$ cat config.mk
export PLATFORM = ihp-sg13g2
export DESIGN_NAME = march_bist_ctrl
export DESIGN_NICKNAME = d
export VERILOG_FILES = /design/src/rtl/march_bist_ctrl.sv
export SDC_FILE = /design/constraint.sdc
export NUM_CORES = 1
export LEC_CHECK = 0
export BUFFER_PORTS_ARGS = -buffer_cell sg13g2_buf_2
export CAP_MARGIN = 20
export CELL_PAD_IN_SITES_DETAIL_PLACEMENT = 2
export CELL_PAD_IN_SITES_GLOBAL_PLACEMENT = 2
export CORE_MARGIN = 18
export CORE_UTILIZATION = 29
export DETAILED_ROUTE_END_ITERATION = 8
export PLACE_DENSITY = 0.89
export SLEW_MARGIN = 20
export SYNTH_ARGS = -nofsm -noshare
export SYNTH_HDL_FRONTEND = slang
export SYNTH_SLANG_ARGS = --single-unit
$ cat constraint.sdc
create_clock -name clk -period 1.5 [get_ports clk]
set_clock_uncertainty 0.15 [all_clocks]
set_input_delay 0.15 -clock clk [delete_from_list [all_inputs] [get_ports clk]]
set_output_delay 0.15 -clock clk [all_outputs]
set_load 0.03 [all_outputs]
$ cat src/rtl/march_bist_ctrl.sv
// March C- sequencer for the SRAM BIST path.
// Steps the paired address counter through six March elements, issues one
// SRAM read or write per cycle, compares read data one cycle later and
// records the address and element of the first mismatching read.
module march_bist_ctrl #(
  parameter int ADDR_WIDTH = 12,
  parameter int DATA_WIDTH = 32
) (
  input  logic                  clk,
  input  logic                  rst,
  input  logic                  start,
  input  logic [ADDR_WIDTH-1:0] cnt_value,
  output logic                  cnt_en,
  output logic                  cnt_rst,
  output logic                  sram_ce,
  output logic                  sram_we,
  output logic [ADDR_WIDTH-1:0] sram_addr,
  output logic [DATA_WIDTH-1:0] sram_din,
  input  logic [DATA_WIDTH-1:0] sram_dout,
  output logic                  busy,
  output logic                  done,
  output logic                  fail,
  output logic [ADDR_WIDTH-1:0] fail_addr,
  output logic [2:0]            fail_elem
);

  typedef enum logic [1:0] {
    S_IDLE  = 2'd0,
    S_RUN   = 2'd1,
    S_DRAIN = 2'd2,
    S_DONE  = 2'd3
  } state_t;

  // Index of the final element (E5, up: r0).
  localparam logic [2:0] LAST_ELEM = 3'd5;

  state_t                  r_state;
  logic [2:0]              r_elem;
  logic                    r_op;
  logic                    r_cmp_vld;
  logic                    r_cmp_exp;
  logic [ADDR_WIDTH-1:0]   r_cmp_addr;
  logic [2:0]              r_cmp_elem;
  logic                    r_fail;
  logic [ADDR_WIDTH-1:0]   r_fail_addr;
  logic [2:0]              r_fail_elem;

  logic                    w_we;
  logic                    w_bit;
  logic                    w_last;
  logic                    w_down;
  logic                    w_is_run;
  logic                    w_addr_last;
  logic                    w_mismatch;
  logic [ADDR_WIDTH-1:0]   w_addr;

  // Decode the current element/op into direction, access type, data bit and last-op flag.
  always_comb begin
    w_we   = 1'b0;
    w_bit  = 1'b0;
    w_last = 1'b1;
    w_down = 1'b0;
    case (r_elem)
      3'd0: begin            // up: w0
        w_we   = 1'b1;
        w_bit  = 1'b0;
        w_last = 1'b1;
      end
      3'd1: begin            // up: r0, w1
        w_we   = r_op;
        w_bit  = r_op;
        w_last = r_op;
      end
      3'd2: begin            // up: r1, w0
        w_we   = r_op;
        w_bit  = ~r_op;
        w_last = r_op;
      end
      3'd3: begin            // down: r0, w1
        w_down = 1'b1;
        w_we   = r_op;
        w_bit  = r_op;
        w_last = r_op;
      end
      3'd4: begin            // down: r1, w0
        w_down = 1'b1;
        w_we   = r_op;
        w_bit  = ~r_op;
        w_last = r_op;
      end
      3'd5: begin            // up: r0
        w_we   = 1'b0;
        w_bit  = 1'b0;
        w_last = 1'b1;
      end
      default: begin
        w_we   = 1'b0;
        w_bit  = 1'b0;
        w_last = 1'b1;
        w_down = 1'b0;
      end
    endcase
  end

  assign w_is_run    = (r_state == S_RUN);
  assign w_addr      = w_down ? ~cnt_value : cnt_value;
  assign w_addr_last = &cnt_value;
  // A read issued last cycle returns data now; compare against the replicated expected bit.
  assign w_mismatch  = r_cmp_vld && (sram_dout != {DATA_WIDTH{r_cmp_exp}});

  // All outputs decode directly from registered state; only the address follows the counter.
  assign sram_ce   = w_is_run;
  assign sram_we   = w_is_run && w_we;
  assign sram_addr = w_addr;
  assign sram_din  = {DATA_WIDTH{w_bit}};
  assign cnt_en    = w_is_run && w_last;
  assign cnt_rst   = (r_state == S_IDLE) || (r_state == S_DONE);
  assign busy      = (r_state == S_RUN) || (r_state == S_DRAIN);
  assign done      = (r_state == S_DONE);
  assign fail      = r_fail;
  assign fail_addr = r_fail_addr;
  assign fail_elem = r_fail_elem;

  // Sequencer state, element/op position, read-compare pipeline and first-failure capture.
  always_ff @(posedge clk or negedge rst) begin
    if (!rst) begin
      r_state     <= S_IDLE;
      r_elem      <= 3'd0;
      r_op        <= 1'b0;
      r_cmp_vld   <= 1'b0;
      r_cmp_exp   <= 1'b0;
      r_cmp_addr  <= '0;
      r_cmp_elem  <= 3'd0;
      r_fail      <= 1'b0;
      r_fail_addr <= '0;
      r_fail_elem <= 3'd0;
    end else begin
      // Every read in RUN becomes a compare entry for the next cycle.
      r_cmp_vld  <= w_is_run && !w_we;
      r_cmp_exp  <= w_bit;
      r_cmp_addr <= w_addr;
      r_cmp_elem <= r_elem;

      case (r_state)
        S_IDLE, S_DONE: begin
          if (start) begin
            r_fail      <= 1'b0;
            r_fail_addr <= '0;
            r_fail_elem <= 3'd0;
            r_elem      <= 3'd0;
            r_op        <= 1'b0;
            r_state     <= S_RUN;
          end else begin
            r_state     <= r_state;
          end
        end
        S_RUN: begin
          if (w_mismatch) begin
            // The op issued this cycle still goes out; nothing after it does.
            r_fail      <= 1'b1;
            r_fail_addr <= r_cmp_addr;
            r_fail_elem <= r_cmp_elem;
            r_state     <= S_DONE;
          end else if (w_last) begin
            r_op <= 1'b0;
            if (w_addr_last) begin
              if (r_elem == LAST_ELEM) begin
                r_state <= S_DRAIN;
              end else begin
                r_elem  <= r_elem + 3'd1;
              end
            end else begin
              r_elem <= r_elem;
            end
          end else begin
            r_op <= 1'b1;
          end
        end
        S_DRAIN: begin
          // One cycle for the final read's compare.
          if (w_mismatch) begin
            r_fail      <= 1'b1;
            r_fail_addr <= r_cmp_addr;
            r_fail_elem <= r_cmp_elem;
          end else begin
            r_fail      <= r_fail;
          end
          r_state <= S_DONE;
        end
        default: begin
          r_state <= S_IDLE;
        end
      endcase
    end
  end

endmodule

Word level (Yosys, flattened, before mapping). Cells that the tools add are included.

Register bits after elaboration: 39. Output and inout bits: 66. Word-level logic and storage cells: 80. Input port bits: 47.

Mux-type cells: 28. Bitwise logic cells: 2. $add $sub $neg: 1. Eq/ne operators: 18. Reduce and logical (&&, ||, !) cells: 21.

Operator list (count): 2-to-1 mux 12 bit (3); != test 32 bit (1); one-hot mux 12 bit (2 select lines) (1); 2-to-1 mux 3 bit (6); NOT 12 bit (1); one-hot mux 3 bit (2 select lines) (2); AND reduction 12 bit (1); 2-to-1 mux 2 bit (5); OR reduction 2 bit (5); != test 2 bit, second input constant (4); one-hot mux 1 bit (2 select lines) (4); equality test 3 x 2 -> 1 bit, second input constant (2); equality test 3 bit, second input constant (2); 2-to-1 mux 1 bit (6); != test 3 x 1 -> 1 bit, second input constant (2); one-hot mux 2 bit (3 select lines) (1); AND reduction 6 bit (1); equality test 2 bit, second input constant (2); logical AND 1 bit (4); != test 2 x 1 -> 1 bit, second input constant (2); AND reduction 4 bit (1); OR reduction 4 bit (1); adder 3 x 1 -> 3 bit, second input constant (1); equality test 3 x 1 -> 1 bit, second input constant (1); other kinds (10) (11).

Logic depth before layout (Yosys ltp). Gate-level depths: netlist of run 1.

Depth after elaboration: 6. Depth in mapped cells: 8. Depth with buffers taken out: 6.

Least setup slack after synthesis of run 1. OpenSTA, ideal clock, no wires.

Kind: reg-to-reg. From: register r_state[0]. To: register r_op. Slack: 0.029 ns. Stages on the path, launching flop included: 6. Setup time: 0.122 ns. Buffers on the path: 1. Arrival time: 1.200 ns. Period minus slack after synthesis: 1.471 ns. Cell sequence: dfrbpq_1 > xnor2_1 > nand2_1 > buf_1 > and2_1 > mux2_1.

Cells in the longest elaborated chain, start to end: 4.

RTL lines: start: declaration (line 37) `state_t r_state;`; start signal: assignment (line 154) `r_state <= r_state;`; equality test 2 bit or zero test 2 bit (tied branches) (line 144) `case (r_state)`; OR reduction 2 bit (line 144); != test 2 bit (no source line) or nonzero test 2 bit (tied branches); AND reduction 3 bit (no source line); end signal: assignment (line 151) `r_op <= 1'b0;`; end signal: assignment (line 165) `r_op <= 1'b0;`; end signal: assignment (line 176) `r_op <= 1'b1;`; end: declaration (line 39) `logic r_op;`.

Parallel ways exist; a longest one is shown, timed or not. A chain may end at the register's enable or synchronous reset.

Worst setup path after layout of run 1.
From: register r_cmp_exp. To: register r_fail_addr[4] (netlist: fail_addr[4]).

Cells in the longest elaborated chain, start to end: 4.

RTL lines: start: declaration (line 41) `logic r_cmp_exp;`; start signal: assignment (line 140) `r_cmp_exp <= w_bit;`; != test 32 bit (line 109) `assign w_mismatch = r_cmp_vld && (sram_dout != {DATA_WIDTH{r_cmp_exp}});`; logical AND 1 bit (line 109); != test 2 x 1 -> 1 bit (no source line); AND reduction 2 bit (no source line); end signal: assignment (line 161) `r_fail_addr <= r_cmp_addr;`; end signal: assignment (line 183) `r_fail_addr <= r_cmp_addr;`; end: declaration (line 45) `logic [ADDR_WIDTH-1:0] r_fail_addr;`.

Every way passes these cells.

==> flow_summary.yaml, run 1 <==
status:
  status: "finished, violations left"
  violations: "setup timing"
clock_tree:
  clk_pin_slew_ps: 50
  clk_latency_ps: 230
  clockBufferDepth: 2
  tritoncts: "built"
  cts.sinks: 39
  h-tree-depth: 3
  cts-buffers-inserted: 9
  root_buffer: "buf_4"
hold_path:
  hold_class: "in2async"
setup_path:
  required_ps: 1450
  r2r-start: "r_cmp_exp$_DFF_PN0_"
  worstPathMaxFanout: 8
  crit_path_end_kind: "register"
  arrival_ps: 1550
  path_class: "reg2reg"
  startpoint_type: "register"
  crit_start: "r_cmp_exp$_DFF_PN0_"
routing:
  drtIter0Drc: 126
  highest_layer: "Metal4"
  metal2_length_um: 8600
  drc: 0
  ant_nets: 0
  wl_metal4_um: 695
  wirelength_um: 13700
  routed-wl-metal3_um: 4420
  avgViaCountPerCell: 6.09
  post_drt_wl_per_cell_um: 39.1
  dr.pass1.iters: 4
  vias: 2138
final_layout:
  syn2layout_area_growth_pct: 53.6
  fin_nets: 399
  drive_above_1_share_pct: 42.7
  regArea_um2: 1920
  instances_no_fill: 351
  fillers: 786
  multi_input_area_um2: 1490
  num_antenna_cells: 0
floorplanning:
  boundaryPins: 113
  nWellTaps: 0
  die_w_um: 149
  design.core.area_um2: 12300
  die_h_um: 149
  die_area_um2: 22200
  start_util_pct: 30.1
  fp-row-count: 29
yosys:
  synth-main-ff-cell: "dfrbpq_1"
  synth_top_area_share_pct: 51.6
  syn_nets: 257
  synth_area_leaders: "dfrbpq_1 52%, mux2_1 8.3%, buf_1 6.7%, xnor2_1 5.5%, and2_1 4.4%"
  synth_common_cells: "39 x dfrbpq_1, 34 x buf_1, 18 x and2_1, 17 x mux2_1, 15 x nor2_1"
  synth_warnings: 1
  synth.yosys.seq_area_share_pct: 51.6
  syn_inst: 210
  yosysMostFrequentCell: "dfrbpq_1"
  yosysTopAreaCell: "dfrbpq_1"
  yosysUniqueCellTypes: 24
  ys_seq_elements: 39
  syn_area_um2: 3700
  syn_avg_cell_area_um2: 17.6
grt:
  grt_use_total_pct: 7.03
  antenna_found_initial: 0
  grt_pass1_vias: 2070
  grt_first_pass_wirelength_um: 16700
  grt_max_degree: 9
  grt-ovfl-total: 0
pwr:
  power_frac_seq_pct: 44.4
  clkPwrFrac_pct: 11.1
  power_frac_comb_pct: 44.5
  switching_share_pct: 32.7
  vdd_drop_max_v: 0.00665
  power_w: 0.00436
  netSwitchingPower_w: 0.00143
  cell_internal_pwr_w: 0.00294
  p_per_area_nw_per_um2: 767
  p_leak_nw: 462
timing:
  whs_ps: 19.0
  finalCritPeriodShare_pct: 107
  worst_pin_slew_ps: 244
  drv_fanout: 0
  relSlewSlack_pct: 90.3
  final.min_clock_period_ps: 1600
  timing.final.ws_setup_ps: -99.0
  max_clock_freq_mhz: 625
  hold_viol: 0
  finalSetupViolCount: 47
  drv_slew: 0
  grt_setup_unrepaired: "yes"
run:
  maxCapViolations: 0
place:
  dpl.cell_count: 310
  numPortBuffers: 112
  gp_congestion: 0.599
  dpl.hpwl_um: 8400
==> repair_timing <==
item,in CTS,in global routing
endpoints found under the setup margin,43,61
hold buffers,12,0
resized for setup,25,65
hold endpoints to repair,12,0
pin swaps,0,14
setup buffers,0,19
==> cells by family after synthesis <==
family,Yosys count,share of synthesized area (%)
compound gates,16,4.55
xor+xnor,14,5.49
buf+inv,43,9.06
flops,39,51.6
mux,17,8.33
simple gates,81,21.0
==> state kept, by name, indices dropped and copies added, names as in the netlist <==
register and cells:
r_cmp_addr 12, r_cmp_elem 3, fail_addr 12, r_op 1
fail 1, r_elem 3, r_state 2, r_cmp_vld 1
r_cmp_exp 1, fail_elem 3
==> path summary, 6_finish.rpt <==
kind	endpoint	cells after the start	slack (ps)
setup / recovery	fail_addr[4]$_DFFE_PN0P_	7	-100
hold / removal	fail_addr[4]$_DFFE_PN0P_	1	20
setup reg to reg	fail_addr[4]$_DFFE_PN0P_	7	-100
hold reg to reg	fail_elem[2]$_DFFE_PN0P_	1	150
max in group asynchronous	fail_addr[1]$_DFFE_PN0P_	3	690
min in group clk	r_state[0]$_DFFE_PN0P_	3	50
==> placed cells by master (no fill, tap or decap), drive strengths merged <==
cell         instances
nor2                17
mux2                17
a21o                 4
dlygate4sd3         12
o21ai                2
and4                 6
nand4                9
and3                 4
buf                165
a22oi                4
and2                18
inv                  7
xnor2               14
nor3                11
nor4                 4
nand2b               2
dfrbpq              39
nand3                5
nand2                3
a21oi                6
nor2b                2
==> power groups by stage <==
stage | Clock (W) | Sequential, W | Combinational [W]
after global placement | 0 | 0.00192 | 0.00148
after CTS | 0.000461 | 0.00192 | 0.00159
final | 0.000484 | 0.00194 | 0.00194
after floorplan | 0 | 0.00207 | 0.000811
after detailed placement | 0 | 0.00193 | 0.00151
after global routing | 0.000529 | 0.00196 | 0.00206
==> area by class of cell <==
cell class / count / share of cell area, %
flip-flops and latches: 39 / 33.7
repair buffers: 168 / 37.1
multi-input cells: 128 / 26.1
clock inverters: 1 / 0.0957
inverters: 6 / 0.670
clock buffers: 9 / 2.30
==> critical path, stage by stage (launching register included) <==
cell      delay, ps
dfrbpq_2        240
nor4_2          210
nand3_1         150
a22oi_1         160
a21o_2          190
nor2_2          110
buf_8           110
mux2_1          170
==> per-layer routing <==
layer	track usage (%)	vias to the layer above
Metal4	0.146	0
Metal3	8.27	72
Metal5	0	-
Metal2	21.3	1059
Metal1	-	1007
==> metrics by stage <==
stage                     instance area (um^2)  util [%]  setup slack (ps)  setup TNS [ps]
after global placement                    4630      37.6              77.4               0
after floorplan                           3700         -              28.5               0
after detailed placement                  4630      37.6              3.92               0
after CTS                                 5080      41.2              2.68               0
after global routing                      5690      46.2              -173           -5890
final                                     5690      46.2             -99.0           -1600
Power figures use the tool's default switching activity.
==> inputs of run 2 (changes only) <==
Settings changed: GPL_TIMING_DRIVEN set to 0.
==> run 2 against run 1 <==
Net effect:
- setup slack lost 100 ps
- the flow still finishes with violations (setup timing)
- highest routed layer is now Metal5
- largest cell class unchanged
- power grew 26%
- sequential cell count unchanged
==> flow_summary.yaml, run 2 (synthesis gave the netlist of run 1 again) <==
run:
  maxCapViolations: 0
floorplanning:
  boundaryPins: 113
  die_h_um: 149
  die_w_um: 149
  fp-row-count: 29
  nWellTaps: 0
  start_util_pct: 30.1
  design.core.area_um2: 12300
  die_area_um2: 22200
timing:
  worst_pin_slew_ps: 331
  timing.final.ws_setup_ps: -199
  drv_slew: 0
  tns_ps: -3770
  whs_ps: 69.1
  drv_fanout: 0
  max_clock_freq_mhz: 589
  final.min_clock_period_ps: 1700
  finalSetupViolCount: 62
  finalCritPeriodShare_pct: 113
  relSlewSlack_pct: 86.8
  hold_viol: 0
  grt_setup_unrepaired: "yes"
pwr:
  p_per_area_nw_per_um2: 723
  vdd_drop_max_v: 0.00973
  clkPwrFrac_pct: 9.2
  switching_share_pct: 32.6
  power_w: 0.00550
  cell_internal_pwr_w: 0.00371
  power_frac_comb_pct: 55.0
  power_frac_seq_pct: 35.7
  p_leak_nw: 405
  netSwitchingPower_w: 0.00179
grt:
  antenna_found_initial: 0
  grt_use_total_pct: 8.30
  grt_first_pass_wirelength_um: 19500
  grt_pass1_vias: 2349
  grt-ovfl-total: 0
  grt_max_degree: 9
clock_tree:
  h-tree-depth: 3
  cts-buffers-inserted: 9
  tritoncts: "built"
  cts.sinks: 39
  root_buffer: "buf_4"
  clk_latency_ps: 240
  clk_pin_slew_ps: 40
  clockBufferDepth: 2
routing:
  wirelength_um: 19000
  metal2_length_um: 11200
  post_drt_wl_per_cell_um: 46.5
  drtIter0Drc: 210
  vias: 2613
  dr.pass1.iters: 4
  ant_nets: 0
  wl_metal4_um: 831
  drc: 0
  routed-wl-metal3_um: 6920
  avgViaCountPerCell: 6.40
setup_path:
  rrSetupSlack_ps: -200
  crit_chain: "and4_1 -> nand4_1 -> a22oi_1 -> buf_1 -> buf_1 -> buf_1 -> buf_1 -> buf_1 -> a21oi_2 -> nor3_2 -> nor2_1"
  arrival_ps: 1660
  startpoint_type: "register"
  crit_path_end_kind: "register"
  timing.rr.end: "r_state[0]$_DFFE_PN0P_"
  path_class: "reg2reg"
  required_ps: 1460
  worstPathMaxFanout: 8
  cpPeakStageDelay_ps: 250
  worst-r2r-cell-count: 11
  crit_top_cell: "buf_1"
  r2r-start: "r_cmp_exp$_DFF_PN0_"
  slowest_stage: "dfrbpq_2"
final_layout:
  num_antenna_cells: 0
  drive_above_1_share_pct: 48.3
  final_common_cell: "buf_2"
  layout_common_cells: "96 x buf_2, 51 x buf_1, 47 x buf_16"
  post-route-util_pct: 61.8
  fin_nets: 456
  fillers: 638
  syn2layout_area_growth_pct: 106
place:
  gp_congestion: 0.579
  dpl.hpwl_um: 8880
  numPortBuffers: 112
hold_path:
  hold_depth: 3
  hold-path-endpoint: "r_state[1]$_DFFE_PN0P_"
  worstHoldStart: "start"
  hold_class: "in2reg"
status:
  status: "finished, violations left"
  violations: "setup timing"
==> run 2: layout make-up <==
class / count / area, um^2 / area share (%)
inverter: 6 / 41.7 / 0.548
clock buffer: 9 / 131 / 1.72
clock inverter: 1 / 5.44 / 0.0715
timing repair buffer: 190 / 2900 / 38.1
buffer: 35 / 1100 / 14.4
multi-input combinational: 128 / 1520 / 19.9
sequential: 39 / 1920 / 25.2
==> run 2: worst max-delay path: cells and delay by family, from the launching register on <==
family	cells	cell delay, ps
AOI/OAI and AO/OA	2	250
buffers and inverters	5	450
DFF	1	250
and+or+nand+nor	4	470
==> run 2: per-stage QoR <==
step / instances / area (um^2) / setup slack, ps
after floorplan: 210 / 3700 / 28.5
after global placement: 322 / 4720 / -54.9
after detailed placement: 338 / 4840 / -299
after CTS: 389 / 5520 / 3.04
after global routing: 408 / 7620 / -295
final: 408 / 7620 / -199
==> run 2: worst max path at each step <==
stage | cells past startpoint | from | endpoint
after floorplan | 5 | r_state[0]$_DFFE_PN0P_ | r_op$_DFFE_PN0P_
after global placement | 5 | r_state[0]$_DFFE_PN0P_ | r_op$_DFFE_PN0P_
after detailed placement | 9 | r_cmp_exp$_DFF_PN0_ | fail_addr[11]$_DFFE_PN0P_
after CTS | 9 | r_elem[1]$_DFFE_PN0P_ | sram_din[5]
after global routing | 11 | r_cmp_exp$_DFF_PN0_ | r_state[0]$_DFFE_PN0P_
final | 11 | r_cmp_exp$_DFF_PN0_ | r_state[0]$_DFFE_PN0P_
==> run 2: per-layer routing <==
metal,vias up,part of all wire (%),global-route usage (%)
Metal1,1123,-,-
Metal2,1385,59,24.9
Metal3,96,36,10.0
Metal4,9,4.4,0.0627
Metal5,-,0.10,0
==> run 2: timing repair <==
action                                 4_1_cts  5_1_grt
pin swaps                                   15       21
setup buffers                               33       25
endpoints found under the hold margin        8        0
resized for setup                           36      182
setup endpoints to repair                   64       69
hold buffers                                 8        0
==> run 2: power groups by stage <==
stage / clock [W] / sequential [W] / combinational (W)
global placement: 0 / 0.00192 / 0.00152
CTS: 0.000460 / 0.00191 / 0.00174
finish: 0.000506 / 0.00197 / 0.00303
detailed placement: 0 / 0.00193 / 0.00159
global route: 0.000556 / 0.00199 / 0.00314
floorplan: 0 / 0.00207 / 0.000811
